`config.mk`:
```
export PLATFORM = ihp-sg13g2
export DESIGN_NAME = captura_palabra
export DESIGN_NICKNAME = d
export VERILOG_FILES = /design/src/rtl/captura_palabra.sv
export SDC_FILE = /design/constraint.sdc
export NUM_CORES = 1
export LEC_CHECK = 0
export ABC_AREA = 1
export ABC_CLOCK_PERIOD_IN_PS = 1770
export BUFFER_PORTS_ARGS = -buffer_cell sg13g2_buf_2
export CAP_MARGIN = 20
export CORE_MARGIN = 22
export CORE_UTILIZATION = 58
export CTS_BUF_LIST = sg13g2_buf_8 sg13g2_buf_16
export CTS_CLUSTER_SIZE = 6
export DETAILED_ROUTE_END_ITERATION = 10
export PLACE_DENSITY = 0.79
export SLEW_MARGIN = 0
export SYNTH_ARGS = -nofsm -noshare
export SYNTH_HDL_FRONTEND = slang
export SYNTH_SLANG_ARGS = --single-unit
```
`constraint.sdc`:
```
create_clock -name clk -period 1.77 [get_ports clk]
set_input_delay 0.531 -clock clk [delete_from_list [all_inputs] [get_ports clk]]
set_output_delay 0.531 -clock clk [all_outputs]
set_load 0.02 [all_outputs]
```
`src/rtl/captura_palabra.sv`:
```
`default_nettype none
// ============================================================================
// Module      : captura_palabra
// Description : Front end of the Hamming SECDED path. Synchronises and
//               debounces four data switches and the load pushbutton, then
//               latches a stable 4-bit word once per debounced press.
// Ports       : clk            - system clock, rising edge
//               rst_n          - asynchronous active-low reset
//               conmutador_in  - raw switch levels (asynchronous)
//               boton_cargar   - raw load pushbutton, active-high (asynchronous)
//               palabra        - last captured word, feeds conmutador_4 downstream
//               palabra_valida - one-cycle strobe, palabra updated this cycle
//               ocupado        - high from capture until the debounced release
// Revision    : 1.0 - initial release
// ============================================================================
module captura_palabra #(
  parameter int SYNC_STAGES     = 2,
  parameter int DEBOUNCE_CYCLES = 270000
) (
  input  logic       clk,
  input  logic       rst_n,
  input  logic [3:0] conmutador_in,
  input  logic       boton_cargar,
  output logic [3:0] palabra,
  output logic       palabra_valida,
  output logic       ocupado
);

  // Bits [3:0] are the switches, bit [4] is the load button.
  localparam int C_N_IN  = 5;
  localparam int C_CNT_W = $clog2(DEBOUNCE_CYCLES) + 1;
  localparam logic [C_CNT_W-1:0] C_CNT_MAX = C_CNT_W'(DEBOUNCE_CYCLES - 1);

  typedef enum logic [1:0] {
    ESPERA  = 2'd0,
    CAPTURA = 2'd1,
    SOLTAR  = 2'd2
  } estado_t;

  logic [C_N_IN-1:0]  w_raw;
  logic [C_N_IN-1:0]  w_sinc;
  logic [C_N_IN-1:0]  r_sync [SYNC_STAGES];
  logic [C_CNT_W-1:0] r_cnt  [C_N_IN];
  logic [C_N_IN-1:0]  r_estable;
  logic [3:0]         w_sw_estable;
  logic               w_btn_estable;
  logic               r_btn_prev;
  estado_t            r_estado;
  estado_t            w_siguiente;
  logic [3:0]         r_palabra;
  logic               r_valida;
  logic               r_ocupado;

  assign w_raw         = {boton_cargar, conmutador_in};
  assign w_sinc        = r_sync[SYNC_STAGES-1];
  assign w_sw_estable  = r_estable[3:0];
  assign w_btn_estable = r_estable[4];

  // Synchroniser chain, all five inputs in parallel.
  always_ff @(posedge clk or negedge rst_n) begin
    if (!rst_n) begin
      for (int s = 0; s < SYNC_STAGES; s++) begin
        r_sync[s] <= '0;
      end
    end else begin
      r_sync[0] <= w_raw;
      for (int s = 1; s < SYNC_STAGES; s++) begin
        r_sync[s] <= r_sync[s-1];
      end
    end
  end

  // Per-input debounce: a new level must be seen on DEBOUNCE_CYCLES
  // consecutive clocks; any return to the old level restarts the count.
  always_ff @(posedge clk or negedge rst_n) begin
    if (!rst_n) begin
      for (int i = 0; i < C_N_IN; i++) begin
        r_cnt[i] <= '0;
      end
      r_estable <= '0;
    end else begin
      for (int i = 0; i < C_N_IN; i++) begin
        if (w_sinc[i] == r_estable[i]) begin
          r_cnt[i] <= '0;
        end else if (r_cnt[i] == C_CNT_MAX) begin
          r_estable[i] <= w_sinc[i];
          r_cnt[i]     <= '0;
        end else begin
          r_cnt[i] <= r_cnt[i] + 1'b1;
        end
      end
    end
  end

  // State register plus the previous debounced button level for edge detect.
  always_ff @(posedge clk or negedge rst_n) begin
    if (!rst_n) begin
      r_estado   <= ESPERA;
      r_btn_prev <= 1'b0;
    end else begin
      r_estado   <= w_siguiente;
      r_btn_prev <= w_btn_estable;
    end
  end

  always_comb begin
    w_siguiente = ESPERA;
    case (r_estado)
      ESPERA:  w_siguiente = (w_btn_estable && !r_btn_prev) ? CAPTURA : ESPERA;
      CAPTURA: w_siguiente = SOLTAR;
      SOLTAR:  w_siguiente = w_btn_estable ? SOLTAR : ESPERA;
      default: w_siguiente = ESPERA;
    endcase
  end

  // Outputs are registered from the next state so the strobe and the new
  // word appear together on the edge that enters CAPTURA. The word sampled
  // is sw_estable as it stood before that edge.
  always_ff @(posedge clk or negedge rst_n) begin
    if (!rst_n) begin
      r_palabra <= 4'h0;
      r_valida  <= 1'b0;
      r_ocupado <= 1'b0;
    end else begin
      if (w_siguiente == CAPTURA) begin
        r_palabra <= w_sw_estable;
      end
      r_valida  <= (w_siguiente == CAPTURA);
      r_ocupado <= (w_siguiente != ESPERA);
    end
  end

  assign palabra        = r_palabra;
  assign palabra_valida = r_valida;
  assign ocupado        = r_ocupado;

endmodule
`default_nettype wire

```
==> impl.org <==
** Detailed routing
- Starting DRT DRC Count :: around 250
- First-pass DRT Iterations :: 5
- Using the TritonRoute via totals, the vias-per-cell ratio works out to roughly 6.
- Dividing the detail-routed wire length by the instance count gives about 22 µm.
- In this run the remaining antenna-violating nets after routing total 0.
- Via count of the routed design :: 4,500
- Final routed DRC violation total :: 0
- The routed design has ~16,000 µm of wire.

** Synthesis
- In this run the mean area of a mapped cell was between 15 and 20 µm².
- In this run the biggest area consumer among cell types represents 61.0% of the synthesized area.
- Synth cell types :: 27
- For this run, the register share of the synthesized area comes to about three fifths.
- The synthesized netlist occupies a cell area of roughly 9900 µm².
- Synthesis produced slightly below 600 cells.
- Net count after synthesis :: roughly 600
- Number of warning messages in the yosys log :: 1
- After synthesis, the cell types taking the most area are sg13g2_dfrbpq_1, sg13g2_nor2_1, sg13g2_nor3_1.
- Flop and latch count out of synthesis :: 123
- Of all cell types, the one taking the most synthesized area is sg13g2_dfrbpq_1.

** Clock network
- Number of buffers inserted by hold repair at cts :: 0
- Worst skew pair latency :: 0.36 ns
- Number of buffers on the longest clock path :: 3
- H-tree Lvls :: 5
- Number of sinks handled by clock tree synthesis :: ~120
- TritonCTS created slightly below 50 clock buffers.
- CTS placed an instance of sg13g2_buf_8 at the clock tree root.
- TritonCTS built the clock tree.
- Clock-pin slew on the worst setup and hold paths :: approximately 0.03 ns

** Final layout
- Summing all multi-input logic gate instances after layout gives about 3400 µm².
- From synthesis to final layout, the design area changed by 24.0%.
- Leaving out fill and tap cells, the most frequent cell in the layout is sg13g2_dfrbpq_1.
- Final cell utilization of the core :: 73.3%
- The library cells used most frequently in the layout, excluding fill and tap cells, are sg13g2_dfrbpq_1, sg13g2_nor2_1, sg13g2_inv_1.
- The sequential cells in the finished layout cover a total of between 6000 and 7000 µm².
- The finished cells cover around 12,000 µm².
- Final Net Count :: 732
- The layout has between 600 and 700 filler cells.
- Excluding fillers, the count of instances in the completed layout stands at around 730.
- The repair_antennas step left the layout with diodes totalling 0.
- Cells with a size suffix above 1 make up between 10% and 20% of the layout.

** Job
- Maximum capacitance violations :: 0

** Placed design
- Final RePlAce weighted congestion :: 0.501
- OpenSTA, run right after detailed placement, puts the worst setup slack at -0.0111 ns.
- In this run, placement finished with an instance count of between 600 and 700.
- Port buffering added 12 buffers.
- In this run the cell area measured after placement is 10,300 µm².
- Post-detail-place hpwl :: slightly below 10,000 µm

** STA
- Worst slew pin tran :: 0.267 ns
- The final number of max-transition violations came to 0.
- Setup total negative slack on the finished layout was measured at 0 ns.
- Endpoints failing setup :: 0
- RSZ-0062 raised after global routing :: true
- The routed design could run at a clock period as short as between 1.5 and 2 ns.
- Across all hold checks on the routed design, the worst slack comes to 0.189 ns.
- Worst-case setup margin in the final layout :: approximately 0.025 ns
- Fin crit share :: a little over nine tenths
- Final hold violation count :: 0
- Headroom to the max-slew limit came out at between 80% and 90%.
- Final setup skew :: 0.00806 ns
- Max Freq :: about 570 MHz
- Number of max-fanout violations in the final report :: 1

** GRT
- Initial antenna violation count :: 0
- Number of global-route vias before repair :: about 4,100
- Total grt overflow :: 0
- All-layer global routing usage :: between 6 and 7%
- Entering global routing, the biggest net connects 17 pins.
- The first global-routing pass estimated roughly 24,000 µm of wire.

** Power and ir drop
- Of the total power, combinational logic draws 1.3%.
- Switching Share :: roughly 15%
- The analysis attributes to net switching a power of around 1.1 mW.
- Internal power :: roughly 6.5 mW
- IR analysis of the VDD net gives a maximum drop of 9640 µV.
- Power Dens Cells :: 623 nW/µm²
- Proportion of power drawn by the clock network :: about 50%
- The design draws 7.64 mW.
- LEAKAGE :: ~370 nW
- In this run, flip-flops and latches consume about half of the power.

** Critical path
- WS Path Type :: register to register
- Data arrival time of the critical path :: approximately 2.0 ns
- Worst R2R Setup Slack :: 0.02 ns
- Timing startpoint of the critical path :: r_cnt[41]
- The worst setup path is captured at a register.
- Of all nets on the critical path, the largest fanout is 4.
- Crit path launch type :: register
- For the worst setup path, the data required time is between 1.5 and 2 ns.
- In this run the critical register-to-register path is launched from r_cnt[41].
- Following the worst setup path forward leads to its endpoint at r_cnt[57].
- Reg-to-reg critical path endpoint :: r_cnt[57]
- Count of cells along the worst register-to-register path :: 16

** Die
- The floorplan has 34 rows.
- Horizontal die dimension :: about 170 µm
- Starting utilization of the core area :: 59.1%
- Core Box Area :: around 17,000 µm²
- Across the placement rows, the number of tap cells is 0.
- Die area :: between 30,000 and 40,000 µm²
- Number of top-level pins :: 13
- DIE HEIGHT :: roughly 170 µm

** Hold path
- The path class of the tightest hold or removal check is register to register.

** Outcome
- The checks that failed: fanout limit.
- Run status :: finished, violations left
-- metal layers --
metal / share of wire [%] / routed length (µm) / track usage, %
Metal2: 54 / 8870 / 17.7
Metal3: 39 / 6360 / 10.0
Metal4: 6.7 / 1090 / 0
Metal5: 0.037 / 6 / 0
-- cell usage after synthesis --
cell	number
sg13g2_or4_1	1
sg13g2_nor2_2	2
sg13g2_xor2_1	6
sg13g2_nand2_1	39
sg13g2_and3_1	2
sg13g2_inv_4	1
sg13g2_nor4_2	3
sg13g2_nand3b_1	1
sg13g2_nor2b_1	9
sg13g2_nand3_1	14
sg13g2_xnor2_1	1
sg13g2_nor2_1	112
sg13g2_nand2b_2	1
sg13g2_nor3_1	86
sg13g2_and2_1	1
sg13g2_or2_1	1
sg13g2_mux2_1	9
sg13g2_o21ai_1	10
sg13g2_buf_1	4
sg13g2_inv_1	92
sg13g2_nor3_2	9
sg13g2_nand2_2	8
sg13g2_a21oi_1	6
sg13g2_nor4_1	13
sg13g2_nand4_1	16
sg13g2_dfrbpq_1	123
sg13g2_nor2b_2	8
-- state kept, by name, summed over array words and instances, names as in the netlist --
register,count
r_btn_prev,1
ocupado,1
w_sinc,5
r_estado,2
r_sync,5
palabra,4
r_cnt,100
r_estable,5
-- power groups by stage --
stage	combinational, mW	sequential (mW)	clock, mW
floorplan	0.0371	3.83	0
global placement	0.0963	3.83	0
detailed placement	0.0986	3.83	0
CTS	0.0998	3.81	3.75
global route	0.115	3.81	3.90
finish	0.103	3.81	3.72
-- worst min path at each step --
stage | from | to | depth (start not counted)
floorplan | r_sync[5] | w_sinc[0] | 0
global placement | r_sync[5] | w_sinc[0] | 0
detailed placement | r_sync[8] | w_sinc[3] | 0
CTS | r_sync[8] | w_sinc[3] | 0
global route | r_sync[8] | w_sinc[3] | 0
finish | r_sync[8] | w_sinc[3] | 0
-- cell type report --
cell class	count	area share, %
inverters	93	4.17
repair buffers	100	6.25
clock buffers	49	12.3
flip-flops and latches	123	49.2
multi-input cells	358	27.9
clock inverters	5	0.222
-- critical path, cell delays in order, from the launching register on --
cell and delay [ns]:
sg13g2_dfrbpq_1 0.19, sg13g2_nand2_2 0.07, sg13g2_nor2b_2 0.07, sg13g2_nand2_2 0.09, sg13g2_nor3_2 0.13, sg13g2_nand2_2 0.09, sg13g2_nor2_2 0.10, sg13g2_nand2_2 0.10
sg13g2_nor4_2 0.17, sg13g2_nand2_2 0.10, sg13g2_nor2_2 0.10, sg13g2_nand2_2 0.07, sg13g2_nor2b_2 0.10, sg13g2_nand2_2 0.06, sg13g2_inv_1 0.05, sg13g2_nor2_1 0.05
sg13g2_nor3_2 0.07
-- repair_timing --
action                     in CTS  in global routing
pin swaps                       1                 24
setup buffers                   2                 47
setup endpoints to repair       3                 20
resized for setup               3                 24
-- cell families (layout without fill, tap and decap cells) --
logic type,count (synthesis),count (layout),share of synthesized area [%]
AOI/OAI and AO/OA,16,16,1.47
DFF,123,123,61.0
muxes,9,9,1.65
and+or+nand+nor,326,326,29.4
xor gates and xnor gates,7,7,1.03
buffers and inverters,97,247,5.47
Power figures use the tool's default switching activity.
